### config.mk
export PLATFORM = asap7
export DESIGN_NAME = interp_fir_seq
export DESIGN_NICKNAME = d
export VERILOG_FILES = /design/src/rtl/interp_fir_seq_pkg.sv /design/src/rtl/interp_fir_hist_ptr.sv /design/src/rtl/interp_fir_seq.sv
export SDC_FILE = /design/constraint.sdc
export NUM_CORES = 1
export LEC_CHECK = 0
export BUFFER_PORTS_ARGS = -buffer_cell BUFx2_ASAP7_75t_R
export CAP_MARGIN = 25
export CORE_MARGIN = 1.5
export CORE_UTILIZATION = 50
export CORNER = BC
export DETAILED_ROUTE_END_ITERATION = 7
export PLACE_DENSITY = 0.76
export REMOVE_ABC_BUFFERS = 1
export SLEW_MARGIN = 20
export SYNTH_ARGS = -nofsm -noshare
export SYNTH_HDL_FRONTEND = slang
export SYNTH_HIERARCHICAL = 1
export SYNTH_MINIMUM_KEEP_SIZE = 0
export SYNTH_SLANG_ARGS = --single-unit
### constraint.sdc
# times in ps, capacitances in fF
create_clock -name clk -period 439 [get_ports clk]
set_input_delay 43.9 -clock clk [delete_from_list [all_inputs] [get_ports clk]]
set_output_delay 43.9 -clock clk [all_outputs]
set_load 2 [all_outputs]
### src/rtl/interp_fir_seq_pkg.sv
// Shared constants, state encoding and phase-length helper for the 8x
// polyphase interpolation FIR sequencer.
package interp_fir_seq_pkg;

  localparam int NTAP_2 = 115;
  localparam int L_2    = 8;

  typedef enum logic [1:0] {
    IDLE = 2'd0,
    WAIT = 2'd1,
    RUN  = 2'd2
  } state_e;

  // Number of MAC terms in phase p: ceil((ntap - p) / l).
  function automatic int terms_per_phase(input int p, input int ntap, input int l);
    return (ntap - p + l - 1) / l;
  endfunction

endpackage

### src/rtl/interp_fir_hist_ptr.sv
// History ring pointers: owns the write pointer and the newest-sample index,
// and produces the modulo read address newest - back.
module interp_fir_hist_ptr
  import interp_fir_seq_pkg::*;
#(
  parameter int HIST_AW = 4
) (
  input  logic               clk,
  input  logic               rst_n,
  input  logic               wr_adv,
  input  logic [HIST_AW-1:0] rd_back,
  output logic [HIST_AW-1:0] wr_ptr,
  output logic [HIST_AW-1:0] newest,
  output logic [HIST_AW-1:0] rd_addr
);

  logic [HIST_AW-1:0] wr_ptr_q, wr_ptr_d;
  logic [HIST_AW-1:0] newest_q, newest_d;

  always_comb begin
    wr_ptr_d = wr_ptr_q;
    newest_d = newest_q;
    if (wr_adv) begin
      wr_ptr_d = wr_ptr_q + HIST_AW'(1);
      newest_d = wr_ptr_q;
    end
  end

  always_ff @(posedge clk or negedge rst_n) begin
    if (!rst_n) begin
      wr_ptr_q <= '0;
      newest_q <= '0;
    end else begin
      wr_ptr_q <= wr_ptr_d;
      newest_q <= newest_d;
    end
  end

  // Natural wrap of the HIST_AW-bit subtraction gives the ring modulo.
  assign rd_addr = newest_q - rd_back;
  assign wr_ptr  = wr_ptr_q;
  assign newest  = newest_q;

endmodule

### src/rtl/interp_fir_seq.sv
// Polyphase interpolation FIR sequencer: per input sample, writes history,
// then walks L phases issuing one registered MAC term per cycle.
module interp_fir_seq
  import interp_fir_seq_pkg::*;
#(
  parameter int NTAP    = NTAP_2,
  parameter int L       = L_2,
  parameter int TAP_AW  = 7,
  parameter int HIST_AW = 4
) (
  input  logic               clk,
  input  logic               rst_n,
  input  logic               samp_stb,
  input  logic               out_ready,
  output logic               hist_we,
  output logic [HIST_AW-1:0] hist_wa,
  output logic [HIST_AW-1:0] hist_ra,
  output logic [TAP_AW-1:0]  tap_addr,
  output logic               mac_en,
  output logic               mac_first,
  output logic               mac_last,
  output logic [2:0]         phase,
  output logic               busy,
  output logic               overrun
);

  state_e             state_q, state_d;
  logic [2:0]         p_q, p_d;
  logic [HIST_AW-1:0] j_q, j_d;

  logic [HIST_AW-1:0] hist_ra_q, hist_ra_d;
  logic [TAP_AW-1:0]  tap_addr_q, tap_addr_d;
  logic               mac_en_q, mac_en_d;
  logic               mac_first_q, mac_first_d;
  logic               mac_last_q, mac_last_d;
  logic [2:0]         phase_q, phase_d;
  logic               busy_q, busy_d;
  logic               overrun_q, overrun_d;

  logic               wr_adv;
  logic               is_last;
  logic [HIST_AW-1:0] wr_ptr, newest, rd_addr;

  interp_fir_hist_ptr #(.HIST_AW(HIST_AW)) u_hist_ptr (
    .clk     (clk),
    .rst_n   (rst_n),
    .wr_adv  (wr_adv),
    .rd_back (j_q),
    .wr_ptr  (wr_ptr),
    .newest  (newest),
    .rd_addr (rd_addr)
  );

  // Only IDLE accepts a sample; anywhere else it is dropped and flagged.
  assign wr_adv  = samp_stb && (state_q == IDLE);
  assign hist_we = wr_adv;
  assign hist_wa = wr_ptr;

  assign is_last = (int'(j_q) == terms_per_phase(int'(p_q), NTAP, L) - 1);

  always_comb begin
    state_d     = state_q;
    p_d         = p_q;
    j_d         = j_q;
    busy_d      = (state_q != IDLE);
    overrun_d   = overrun_q | (samp_stb && (state_q != IDLE));
    hist_ra_d   = '0;
    tap_addr_d  = '0;
    mac_en_d    = 1'b0;
    mac_first_d = 1'b0;
    mac_last_d  = 1'b0;
    phase_d     = '0;
    case (state_q)
      IDLE: begin
        if (samp_stb) begin
          p_d     = '0;
          busy_d  = 1'b1;
          state_d = WAIT;
        end
      end
      WAIT: begin
        if (out_ready) begin
          j_d     = '0;
          state_d = RUN;
        end
      end
      RUN: begin
        tap_addr_d  = TAP_AW'(p_q) + TAP_AW'(L) * TAP_AW'(j_q);
        hist_ra_d   = rd_addr;
        mac_en_d    = 1'b1;
        mac_first_d = (j_q == '0);
        mac_last_d  = is_last;
        phase_d     = p_q;
        j_d         = j_q + HIST_AW'(1);
        if (is_last) begin
          if (p_q == 3'(L - 1)) begin
            busy_d  = 1'b0;
            state_d = IDLE;
          end else begin
            p_d     = p_q + 3'd1;
            state_d = WAIT;
          end
        end
      end
      default: state_d = IDLE;
    endcase
  end

  always_ff @(posedge clk or negedge rst_n) begin
    if (!rst_n) begin
      state_q     <= IDLE;
      p_q         <= '0;
      j_q         <= '0;
      hist_ra_q   <= '0;
      tap_addr_q  <= '0;
      mac_en_q    <= 1'b0;
      mac_first_q <= 1'b0;
      mac_last_q  <= 1'b0;
      phase_q     <= '0;
      busy_q      <= 1'b0;
      overrun_q   <= 1'b0;
    end else begin
      state_q     <= state_d;
      p_q         <= p_d;
      j_q         <= j_d;
      hist_ra_q   <= hist_ra_d;
      tap_addr_q  <= tap_addr_d;
      mac_en_q    <= mac_en_d;
      mac_first_q <= mac_first_d;
      mac_last_q  <= mac_last_d;
      phase_q     <= phase_d;
      busy_q      <= busy_d;
      overrun_q   <= overrun_d;
    end
  end

  assign hist_ra   = hist_ra_q;
  assign tap_addr  = tap_addr_q;
  assign mac_en    = mac_en_q;
  assign mac_first = mac_first_q;
  assign mac_last  = mac_last_q;
  assign phase     = phase_q;
  assign busy      = busy_q;
  assign overrun   = overrun_q;

endmodule

# Word level (Yosys, flattened, before mapping)
# Cells that the tools add are included.
# word_totals
word_cells,65
in_bits,4
reg_bits,36
out_inout_bits,24
# op_classes
n_addsub,10
bitwise,2
n_mux,21
n_eq_ne,8
n_reduce_logical,11
# op_table
operator,count
adder 32 x 1 -> 32 bit,1
== test 5 x 32 -> 1 bit,1
subtractor 32 x 2 -> 32 bit (second input constant),1
2-to-1 mux 3 bit,4
subtractor 9 x 2 -> 10 bit (second input constant),1
adder 8 x 5 -> 9 bit (second input constant),1
adder 4 x 1 -> 4 bit (second input constant),2
2-to-1 mux 4 bit,2
inequality test 2 bit (second input constant),4
case mux 4 bit (2 select lines),1
subtractor 7 x 3 -> 8 bit (first input constant),1
adder 3 x 7 -> 7 bit,1
2-to-1 mux 1 bit,7
2-to-1 mux 7 bit,1
2-to-1 mux 2 bit,3
case mux 2 bit (3 select lines),1
case mux 3 bit (2 select lines),1
nonzero test 2 bit,3
zero test 4 bit,1
AND reduction 4 bit,1
subtractor 4 bit,1
adder 3 x 1 -> 3 bit (second input constant),1
== test 3 bit (second input constant),1
AND reduction 3 bit,1
9 further kinds,10

# Logic depth before layout (Yosys ltp)
# Gate-level depths: netlist of run 1.
# logic_depth
word_depth,10
mapped_depth,6
mapped_depth_nobuf,6

# Hierarchy
# The synthesis of run 1 kept the hierarchy.
# modules_own_cells
module,area_per_inst_um2,n_inst,seq_area_each_um2,cells_per_inst
interp_fir_seq,16.752,1,9.477,113
interp_fir_hist_ptr,6.911,1,3.033,48

# Least setup slack after synthesis of run 1
# OpenSTA, ideal clock, no wires.
# synth_path
path_type,flip-flop to flip-flop
from,register j_q[0]
to,register hist_ra_q[2] (netlist: hist_ra[2])
period_less_slack_ps,183.1
setup_ps,14.9
arrival_time_ps,168.2
required_time_ps,424.1
stages_incl_launch_ff,7
path_slack_ps,255.9
path_buffers,0
cell_sequence,DFFASRHQNx1 > INVx1 > NAND2x1 > FAx1 > XNOR2x2 > XNOR2x2 > AND3x1
# synth_via
elab_chain_len,2
# synth_lines
element,line_no,text
from (decl),interp_fir_seq.sv:29,"logic [HIST_AW-1:0] j_q, j_d;"
from (signal assigned),interp_fir_seq.sv:125,j_q <= j_d;
subtractor 4 bit,interp_fir_hist_ptr.sv:40,assign rd_addr = newest_q - rd_back;
via rd_addr[2],interp_fir_seq.sv:42,"logic [HIST_AW-1:0] wr_ptr, newest, rd_addr;"
2-to-1 mux 4 bit,interp_fir_seq.sv:73,case (state_q)
via hist_ra_d[2],interp_fir_seq.sv:31,"logic [HIST_AW-1:0] hist_ra_q, hist_ra_d;"
to (signal assigned),interp_fir_seq.sv:126,hist_ra_q <= hist_ra_d;
to (decl),interp_fir_seq.sv:31,
# The timed path passes the listed nets, and every way through them passes these cells.
# A chain may end at the register's enable or synchronous reset.

# Worst setup path after layout of run 1
# layout_path
from,register state_q[0]
to,output hist_we
# layout_via
elab_chain_len,2
# layout_lines
element,line_no,text
from (decl),interp_fir_seq.sv:27,"state_e state_q, state_d;"
from (signal assigned),interp_fir_seq.sv:123,state_q <= state_d;
zero test 2 bit,interp_fir_seq.sv:55,assign wr_adv = samp_stb && (state_q == IDLE);
logical AND 1 bit,interp_fir_seq.sv:55,
to (decl),interp_fir_seq.sv:15,"output logic hist_we,"
# Every way passes these cells.

==> results of run 1 <==
==> cell usage after synthesis (2+ instances only) <==
cell type    count
OA21x2           5
AND4x1           3
OA211x2          2
AND3x1          16
BUFx2            7
AOI211x1         3
OR3x1            3
INVx1           35
NAND2x1          9
INVx2            3
XNOR2x1          2
TIEHIx1          2
DFFASRHQNx1     33
OR4x1            2
OR2x2            4
AND2x2           4
XNOR2x2          5
AO21x1           7
==> cells by family (layout without fill, tap and decap cells) <==
group	Yosys count	count (layout)	share of synthesized area
buffers and inverters	48	73	0.108
other	2	33	0.00370
flip-flops	33	33	0.529
XOR/XNOR	8	8	0.0555
adder cells (fa/ha/maj)	1	1	0.00863
AND/OR/NAND/NOR	45	45	0.174
AO/OA/AOI/OAI	24	24	0.121
==> metal layers <==
layer,GRT usage,routed length [microns],vias to the layer above
M7,0,0,-
M6,0,0,0
M5,0.0179,14,0
M4,0.0218,35,21
M3,0.0973,176,82
M2,0.103,136,781
M1,-,-,579
==> flip-flops by register name, indices dropped and copies added (netlist names), 2 cells and up <==
name               cells
tap_addr               6
hist_ra                4
j_q                    4
u_hist_ptr/newest      4
u_hist_ptr/wr_ptr      4
p_q                    3
state_q                2
==> cell type report <==
cell class / count / share of cell area
Clock buffer: 7 / 0.0216
Inverter: 39 / 0.0629
Multi-Input combinational cell: 78 / 0.301
Sequential cell: 33 / 0.442
Tap cell: 50 / 0.0515
Tie cell: 33 / 0.0510
Timing Repair Buffer: 27 / 0.0696
==> through the flow <==
step / util / cell area (sq um) / std cells / hold slack, ps
floorplan: - / 24.2 / 183 / 27.0
global placement: 0.598 / 27.7 / 260 / 43.3
detailed placement: 0.598 / 27.7 / 260 / 43.2
CTS: 0.611 / 28.3 / 267 / 21.3
global route: 0.611 / 28.3 / 267 / 19.7
finish: 0.611 / 28.3 / 267 / 22.5
==> critical path, stage by stage (launching register included) <==
cell	delay, ps
DFFASRHQNx1	79
AND3x1	61
BUFx2	28
==> path summary, 6_finish.rpt <==
check	startpoint	to	slack (ps)
setup / recovery	state_q[0]$_DFFE_PN0P_	hist_we	186
max in group asynchronous	rst_n	u_hist_ptr/newest[0]$_DFFE_PN0P_	394
setup reg to reg	state_q[0]$_DFFE_PN0P_	u_hist_ptr/wr_ptr[2]$_DFFE_PN0P_	221
hold reg to reg	u_hist_ptr/wr_ptr[3]$_DFFE_PN0P_	u_hist_ptr/wr_ptr[3]$_DFFE_PN0P_	43
hold / removal	samp_stb	overrun$_DFF_PN0_	23
min in group asynchronous	rst_n	mac_en$_DFF_PN0_	23
==> where the power goes <==
part,total [W],switching [W],internal (W),leakage (nW)
clock,0.0000633,0.0000349,0.0000284,0.413
combinational,0.000185,0.0000905,0.0000947,8.83
sequential,0.000172,0.0000374,0.000135,3.60
==> results.txt, run 1 <==
Worst min path class: primary input to register
Place WS: 227 ps
Cell area power density: 14900 nW/um^2
Outcome: complete, no violations
#FFs+latches synth: 33
Resized cells post-CTS: 0
Die width: 9.88 microns
R2r worst-path depth: 4
Main flop type after synthesis: DFFASRHQNx1
Slew Limit Fails: 0
Final setup TNS: 0 ps
Core area: 46.3 sq um
WL final: 362 microns
Row count: 25
Tcrit/Tclk final: 0.577
Vias in the first global route: 1395
RSZ-0062 raised after global routing: false
Area leader, netlist: DFFASRHQNx1
Post-CTS Hold Buffers: 0
Max Cap Viol: 0
First-pass GRT wire length: 623 microns
CTS HTree Levels: 2
Number of buffers created by CTS: 5
WP data required: 395 ps
Maximum number of pins on one net before global-route repair: 34
Netlist cell types: 34
Routed Antenna Nets: 0
Area Overhead vs Synth: 19.5%
Final setup fails: 0
Io pins: 28
Synth area leaders: DFFASRHQNx1 (53%), INVx1 (6.5%), AND3x1 (5.9%), XNOR2x2 (3.4%), NAND2x1 (3.3%)
Crit path arrival time: 209 ps
Longest Clk Path Bufs: 2
Initial Util: 0.511
Root Driver: BUFx2
Clock Skews: 3.11 ps
Share of layout cells above drive strength 1: 0.295
Global Route Usage Sum: 0.0491
Async SR Flop Fraction: 1.00
Worst Setup End Kind: output pin
Cells after Synth: 161
IO Port Bufs: 27
Fillers: 268
Multi-input logic area: 8.51 sq um
Hold path cells: 2
Leakage Power: 12.8 nW
Commonest non-fill, non-tap cells in the layout: INVx1 (35), DFFASRHQNx1 (33), TIEHIx1 (33), BUFx2 (33), AND3x1 (16)
Die Span Y: 9.88 microns
Tmin final: 253 ps
Syn. warnings: 33
N_diodes: 0
Final hold vios: 0
GP Congestion: 0.504
Post-synthesis sequential area ratio: 0.529
Gr ovfl total: 0
Clock sink count: 33
Crit path launch type: register
Setup WS post-layout: 186 ps
Die area: 97.6 sq um
Drc violations: 0
Vias: 1463
Avg Cell Area, Syn: 0.147 sq um
TritonCTS clock tree: done
First-pass detailed-route iteration total: 4
Fmax: 3950 MHz
# nets final: 222
Synth top area share: 0.529
Post-DR vias/cell: 5.48
Initial DRC count: 33
Pwr Total: 0.000421 W
Cell Area, Synth: 23.7 sq um
Worst-skew pair later-pin latency: 37 ps
Sequential cell area: 12.5 sq um
Worst relative slew slack: 0.671
Post-CTS Setup Inserts: 0
Critical path class: register to output pin
Routed WL per cell: 1.36 microns
Commonest non-fill, non-tap cell in the layout: INVx1
Slew @ Worst Pin: 105 ps
Worst vdd ir: 0.00229 V
Clock slew at reported path FFs: 21 ps
Maximum fanout along the worst path: 16
DP Wirelength: 279 microns
(Power assumes the default switching activity.)
==> run 2, diff against run 1 <==
--- a/config.mk
+++ b/config.mk
@@ -11,7 +11,7 @@
 export CORE_UTILIZATION = 50
 export CORNER = BC
 export DETAILED_ROUTE_END_ITERATION = 7
-export PLACE_DENSITY = 0.76
+export PLACE_DENSITY = 0.79
 export REMOVE_ABC_BUFFERS = 1
 export SLEW_MARGIN = 20
 export SYNTH_ARGS = -nofsm -noshare
==> constraint.sdc (replaced) <==
# times in ps, capacitances in fF
create_clock -name clk -period 230 [get_ports clk]
set_input_delay 23 -clock clk [delete_from_list [all_inputs] [get_ports clk]]
set_output_delay 23 -clock clk [all_outputs]
set_load 2 [all_outputs]
==> results.txt, run 2 (synthesized netlist as in run 1, its figures left out) <==
Grt M4 use: 0.0218 (unchanged)
Drc violations: 0 (unchanged)
# nets final: 225 (was 222)
Longest Clk Path Bufs: 2 (unchanged)
Commonest non-fill, non-tap cell in the layout: INVx1 (unchanged)
Maximum number of pins on one net before global-route repair: 34 (unchanged)
Max Cap Viol: 0 (unchanged)
Worst R2R Start: j_q[0]$_DFFE_PN0P_ (was state_q[0]$_DFFE_PN0P_)
DP Wirelength: 264 microns (was 279 microns)
Clock sink count: 33 (unchanged)
Fin Hold WS: 3.57 ps (was 22.5 ps)
Post-CTS Setup Inserts: 0 (unchanged)
Post-DR vias/cell: 5.31 (was 5.48)
FF-to-FF End: hist_ra[2]$_DFF_PN0_ (was u_hist_ptr/wr_ptr[2]$_DFFE_PN0P_)
Io pins: 28 (unchanged)
Slew @ Worst Pin: 104 ps (was 105 ps)
Share of layout cells above drive strength 1: 0.305 (was 0.295)
Worst relative slew slack: 0.675 (was 0.671)
Fin cells: 270 (was 267)
M2 Resource Use GR: 0.0996 (was 0.103)
CTS HTree Levels: 2 (unchanged)
Routed WL per cell: 1.27 microns (was 1.36 microns)
WL final: 344 microns (was 362 microns)
Fillers: 246 (was 268)
R2r worst-path depth: 6 (was 4)
Worst-skew pair later-pin latency: 37 ps (about the same)
Number of buffers created by CTS: 5 (unchanged)
GP Congestion: 0.514 (was 0.504)
R2r setup slk: 36 ps (was 221 ps)
Place WS: 39.7 ps (was 227 ps)
Initial Util: 0.511 (unchanged)
Core area: 46.3 sq um (unchanged)
Max reg flops: 6 (unchanged)
First-pass GRT wire length: 587 microns (was 623 microns)
Worst min path class: primary input to async pin (was primary input to register)
WP data required: 207 ps (was 395 ps)
Die area: 97.6 sq um (unchanged)
Cell area power density: 28300 nW/um^2 (was 14900 nW/um^2)
Setup WS post-layout: 21.0 ps (was 186 ps)
Final setup fails: 0 (unchanged)
Die Span Y: 9.88 microns (unchanged)
Final hold vios: 0 (unchanged)
Dpl cells: 262 (was 260)
Worst Setup End Kind: output pin (unchanged)
Global Route Usage Sum: 0.0464 (was 0.0491)
Vias in the first global route: 1295 (was 1395)
Area Overhead vs Synth: 20.6% (was 19.5%)
Slew Limit Fails: 0 (unchanged)
Gr ovfl total: 0 (unchanged)
Die width: 9.88 microns (unchanged)
TritonCTS clock tree: done (unchanged)
Vias: 1433 (was 1463)
First-pass detailed-route iteration total: 3 (was 4)
Outcome: complete, no violations (unchanged)
Worst vdd ir: 0.00535 V (was 0.00229 V)
Tmin final: 209 ps
RSZ-0062 raised after global routing: false (unchanged)
Gr busiest metal: M2 (unchanged)
Initial DRC count: 32 (was 33)
Tcrit/Tclk final: 0.908
Clock Skews: 3.58 ps (was 3.11 ps)
Routed Antenna Nets: 0 (unchanged)
IO Port Bufs: 27 (unchanged)
Row count: 25 (unchanged)
Fmax: 4790 MHz
Leakage Power: 13.0 nW (was 12.8 nW)
GR Util M3: 0.0872 (was 0.0973)
Maximum fanout along the worst path: 12 (was 16)
Final core area utilization: 0.616 (was 0.611)
Commonest non-fill, non-tap cells in the layout: INVx1 (35), BUFx2 (34), DFFASRHQNx1 (33), TIEHIx1 (33), AND3x1 (16) (was INVx1 (35), DFFASRHQNx1 (33), TIEHIx1 (33), BUFx2 (33), AND3x1 (16))
Critical path class: register to output pin (unchanged)
Crit path launch type: register (unchanged)
N_diodes: 0 (unchanged)
Final setup TNS: 0 ps (unchanged)
Root Driver: BUFx2 (unchanged)
Crit path arrival time: 186 ps (was 209 ps)
Clock slew at reported path FFs: 21 ps (about the same)
==> run 2: power by group <==
part	total [W]	switching [W]	internal [W]
Sequential	0.000319	0.0000617	0.000257
Combinational	0.000368	0.000182	0.000186
Clock	0.000119	0.0000651	0.0000542
Total	0.000807	0.000309	0.000498
==> run 2: per-stage QoR <==
step	total power, W	area [sq um]
after floorplan	0.000617	24.2
after global placement	0.000692	27.8
after detailed placement	0.000695	27.8
after CTS	0.000812	28.5
after global routing	0.000840	28.5
final	0.000807	28.5
==> run 2: area by class of cell <==
type / count / area [sq um] / share of cell area
Sequential cell: 33 / 12.5 / 0.438
Multi-Input combinational cell: 78 / 8.51 / 0.298
Timing Repair Buffer: 30 / 2.22 / 0.0777
Inverter: 39 / 1.78 / 0.0623
Tap cell: 50 / 1.46 / 0.0511
Tie cell: 33 / 1.44 / 0.0506
Clock buffer: 7 / 0.612 / 0.0215
==> run 2: per-layer routing <==
layer	wire, microns	share of wire
M4	33	0.096
M3	161	0.47
M7	0	0
M6	0	0
M2	137	0.40
M5	12	0.035
==> run 2: what timing repair did <==
item	CTS	global route
hold buffers	0	1
gates resized for setup	0	0
endpoints found under the hold margin	0	1
==> run 2: how the worst max path moves through the flow <==
stage                                 from                                to  slack (ps)  cells past startpoint
floorplan           state_q[0]$_DFFE_PN0P_  u_hist_ptr/wr_ptr[2]$_DFFE_PN0P_          28                      4
global route        state_q[1]$_DFFE_PN0P_                           hist_we          12                      3
finish              state_q[1]$_DFFE_PN0P_                           hist_we          21                      3
detailed placement      j_q[0]$_DFFE_PN0P_              hist_ra[2]$_DFF_PN0_          40                      6
CTS                 state_q[1]$_DFFE_PN0P_                           hist_we          20                      3
global placement        j_q[0]$_DFFE_PN0P_              hist_ra[2]$_DFF_PN0_          43                      6
==> run 2: worst max-delay path: stages, from the launching register on <==
cell and delay, ps:
DFFASRHQNx1 68, AND3x1 34, BUFx3 26, BUFx2 20
==> run 3, diff against run 2 <==
--- a/config.mk
+++ b/config.mk
@@ -11,7 +11,7 @@
 export CORE_UTILIZATION = 50
 export CORNER = BC
 export DETAILED_ROUTE_END_ITERATION = 7
-export PLACE_DENSITY = 0.79
+export PLACE_DENSITY = 0.76
 export REMOVE_ABC_BUFFERS = 1
 export SLEW_MARGIN = 20
 export SYNTH_ARGS = -nofsm -noshare
==> constraint.sdc (replaced) <==
# times in ps, capacitances in fF
create_clock -name clk -period 230 [get_ports clk]
set_input_delay 34.5 -clock clk [delete_from_list [all_inputs] [get_ports clk]]
set_output_delay 34.5 -clock clk [all_outputs]
set_load 2 [all_outputs]
==> results.txt, run 3 (synthesized netlist as in run 1, its figures left out) <==
Outcome: complete, no violations (unchanged)
Internal power: 0.000489 W (was 0.000498 W)
Worst min path class: primary input to register (was primary input to async pin)
Routed WL per cell: 1.31 microns (was 1.27 microns)
Clk pwr share: 0.139 (was 0.148)
Resized cells post-CTS: 0 (unchanged)
Final hold vios: 0 (unchanged)
Worst R2R Start: j_q[0]$_DFFE_PN0P_ (unchanged)
Pwr Total: 0.000800 W (was 0.000807 W)
First-pass GRT wire length: 600 microns (was 587 microns)
Longest Clk Path Bufs: 2 (unchanged)
GP Congestion: 0.511 (was 0.514)
Die Span Y: 9.88 microns (unchanged)
Max reg flops: 6 (unchanged)
Min-delay src: samp_stb
Row count: 25 (unchanged)
Post-CTS Setup Inserts: 0 (unchanged)
Global Route Usage Sum: 0.0474 (was 0.0464)
Initial DRC count: 23 (was 32)
TritonCTS clock tree: done (unchanged)
Multi-input logic area: 8.51 sq um (unchanged)
Slew Limit Fails: 0 (unchanged)
Max Cap Viol: 0 (unchanged)
WP data required: 196 ps (was 207 ps)
IO Port Bufs: 27 (unchanged)
Worst Setup End Kind: output pin (unchanged)
Worst-path cell chain: AND3x1 -> BUFx2 (was AND3x1 -> BUFx3 -> BUFx2)
Slew @ Worst Pin: 107 ps (was 104 ps)
Switching power: 0.000311 W (was 0.000309 W)
Worst relative slew slack: 0.667 (was 0.675)
CP max stage delay: 68 ps (about the same)
Routed Antenna Nets: 0 (unchanged)
Cell area power density: 28200 nW/um^2 (was 28300 nW/um^2)
Final core area utilization: 0.614 (was 0.616)
Share of layout cells above drive strength 1: 0.305 (unchanged)
Post-route cell area: 28.4 sq um (was 28.5 sq um)
Number of buffers created by CTS: 5 (unchanged)
Worst Setup SP: state_q[1]$_DFFE_PN0P_ (unchanged)
Initial Util: 0.511 (unchanged)
Die width: 9.88 microns (unchanged)
Clock Skews: 2.93 ps (was 3.58 ps)
Commonest non-fill, non-tap cells in the layout: INVx1 (35), BUFx2 (35), DFFASRHQNx1 (33), TIEHIx1 (33), AND3x1 (16) (was INVx1 (35), BUFx2 (34), DFFASRHQNx1 (33), TIEHIx1 (33), AND3x1 (16))
Leakage Power: 12.9 nW (was 13.0 nW)
Fmax: 4970 MHz (was 4790 MHz)
Maximum fanout along the worst path: 9 (was 12)
Gr ovfl total: 0 (unchanged)
RSZ-0062 raised after global routing: false (unchanged)
Critical path class: register to output pin (unchanged)
Sw Share: 0.389 (was 0.383)
WL final: 355 microns (was 344 microns)
# nets final: 224 (was 225)
N_diodes: 0 (unchanged)
Area Overhead vs Synth: 20.1% (was 20.6%)
Count of buffer and inverter cells on the critical path: 1 (was 2)
Vias in the first global route: 1361 (was 1295)
Crit path arrival time: 167 ps (was 186 ps)
Die area: 97.6 sq um (unchanged)
Slowest-stage cell, CP: DFFASRHQNx1 (unchanged)
Worst vdd ir: 0.00502 V (was 0.00535 V)
Tmin final: 201 ps (was 209 ps)
Sequential share of power: 0.395 (about the same)
Tcrit/Tclk final: 0.874 (was 0.908)
Post-DR vias/cell: 5.44 (was 5.31)
CTS HTree Levels: 2 (unchanged)
Core area: 46.3 sq um (unchanged)
Post-CTS Hold Buffers: 0 (unchanged)
Io pins: 28 (unchanged)
Combinational power share: 0.465 (was 0.457)
Crit path launch type: register (unchanged)
Drc violations: 0 (unchanged)
First-pass detailed-route iteration total: 4 (was 3)
Fin Hold WS: 11.5 ps (was 3.57 ps)
Clock slew at reported path FFs: 21 ps (about the same)
Sequential cell area: 12.5 sq um (unchanged)
Fillers: 258 (was 246)
Maximum number of pins on one net before global-route repair: 34 (unchanged)
Post-DP Area: 27.8 sq um (unchanged)
Worst-skew pair later-pin latency: 36 ps (was 37 ps)
Final setup TNS: 0 ps (unchanged)
Clock sink count: 33 (unchanged)
Final setup fails: 0 (unchanged)
Root Driver: BUFx2 (unchanged)
Vias: 1468 (was 1433)
DP Wirelength: 276 microns (was 264 microns)
Family with the most delay on the worst path: flip-flops (unchanged)
[run 3: layer usage]
layer | up-vias | routed length, microns | global-route usage
M7 | - | 0 | 0
M3 | 69 | 173 | 0.0948
M4 | 17 | 31 | 0.0247
M6 | 0 | 0 | 0
M5 | 0 | 14 | 0.0166
M2 | 798 | 135 | 0.0956
M1 | 584 | - | -
[run 3: metrics by stage]
| step | std cells | setup WS, ps |
|---|---|---|
| after global placement | 262 | 42.6 |
| after CTS | 270 | 27.4 |
| after detailed placement | 262 | 40.6 |
| after global routing | 270 | 20.8 |
| after floorplan | 183 | 27.7 |
| final | 270 | 28.9 |
[run 3: final timing paths]
check / depth (start not counted) / slack [ps] / to
worst max-delay path: 2 / 29 / hist_we
worst min-delay path: 2 / 12 / overrun$_DFF_PN0_
worst max register to register: 6 / 36 / hist_ra[2]$_DFF_PN0_
worst min register to register: 1 / 43 / u_hist_ptr/wr_ptr[3]$_DFFE_PN0P_
max in group asynchronous: 1 / 194 / u_hist_ptr/newest[2]$_DFFE_PN0P_
min in group asynchronous: 1 / 14 / mac_en$_DFF_PN0_
[run 3: worst reg2reg max path, stage by stage (launching register included)]
cell	delay (ps)
DFFASRHQNx1	57
INVx1	27
NAND2x1	13
FAx1	19
XNOR2x2	28
XNOR2x2	20
AND3x1	17
[run 3: cell type report]
class                   count  area share
tie cells                  33      0.0508
inverters                  39      0.0626
multi-input cells          78       0.299
flip-flops and latches     33       0.440
clock buffers               8      0.0205
well taps                  50      0.0513
repair buffers             29      0.0754
[run 3: power groups by stage]
stage          Sequential, W  Combinational (W)  Clock (W)
6_report            0.000317           0.000372   0.000112
5_1_grt             0.000322           0.000391   0.000120
4_1_cts             0.000317           0.000374   0.000114
3_5_place_dp        0.000323           0.000373          0
3_3_place_gp        0.000322           0.000371          0
2_1_floorplan       0.000326           0.000291          0
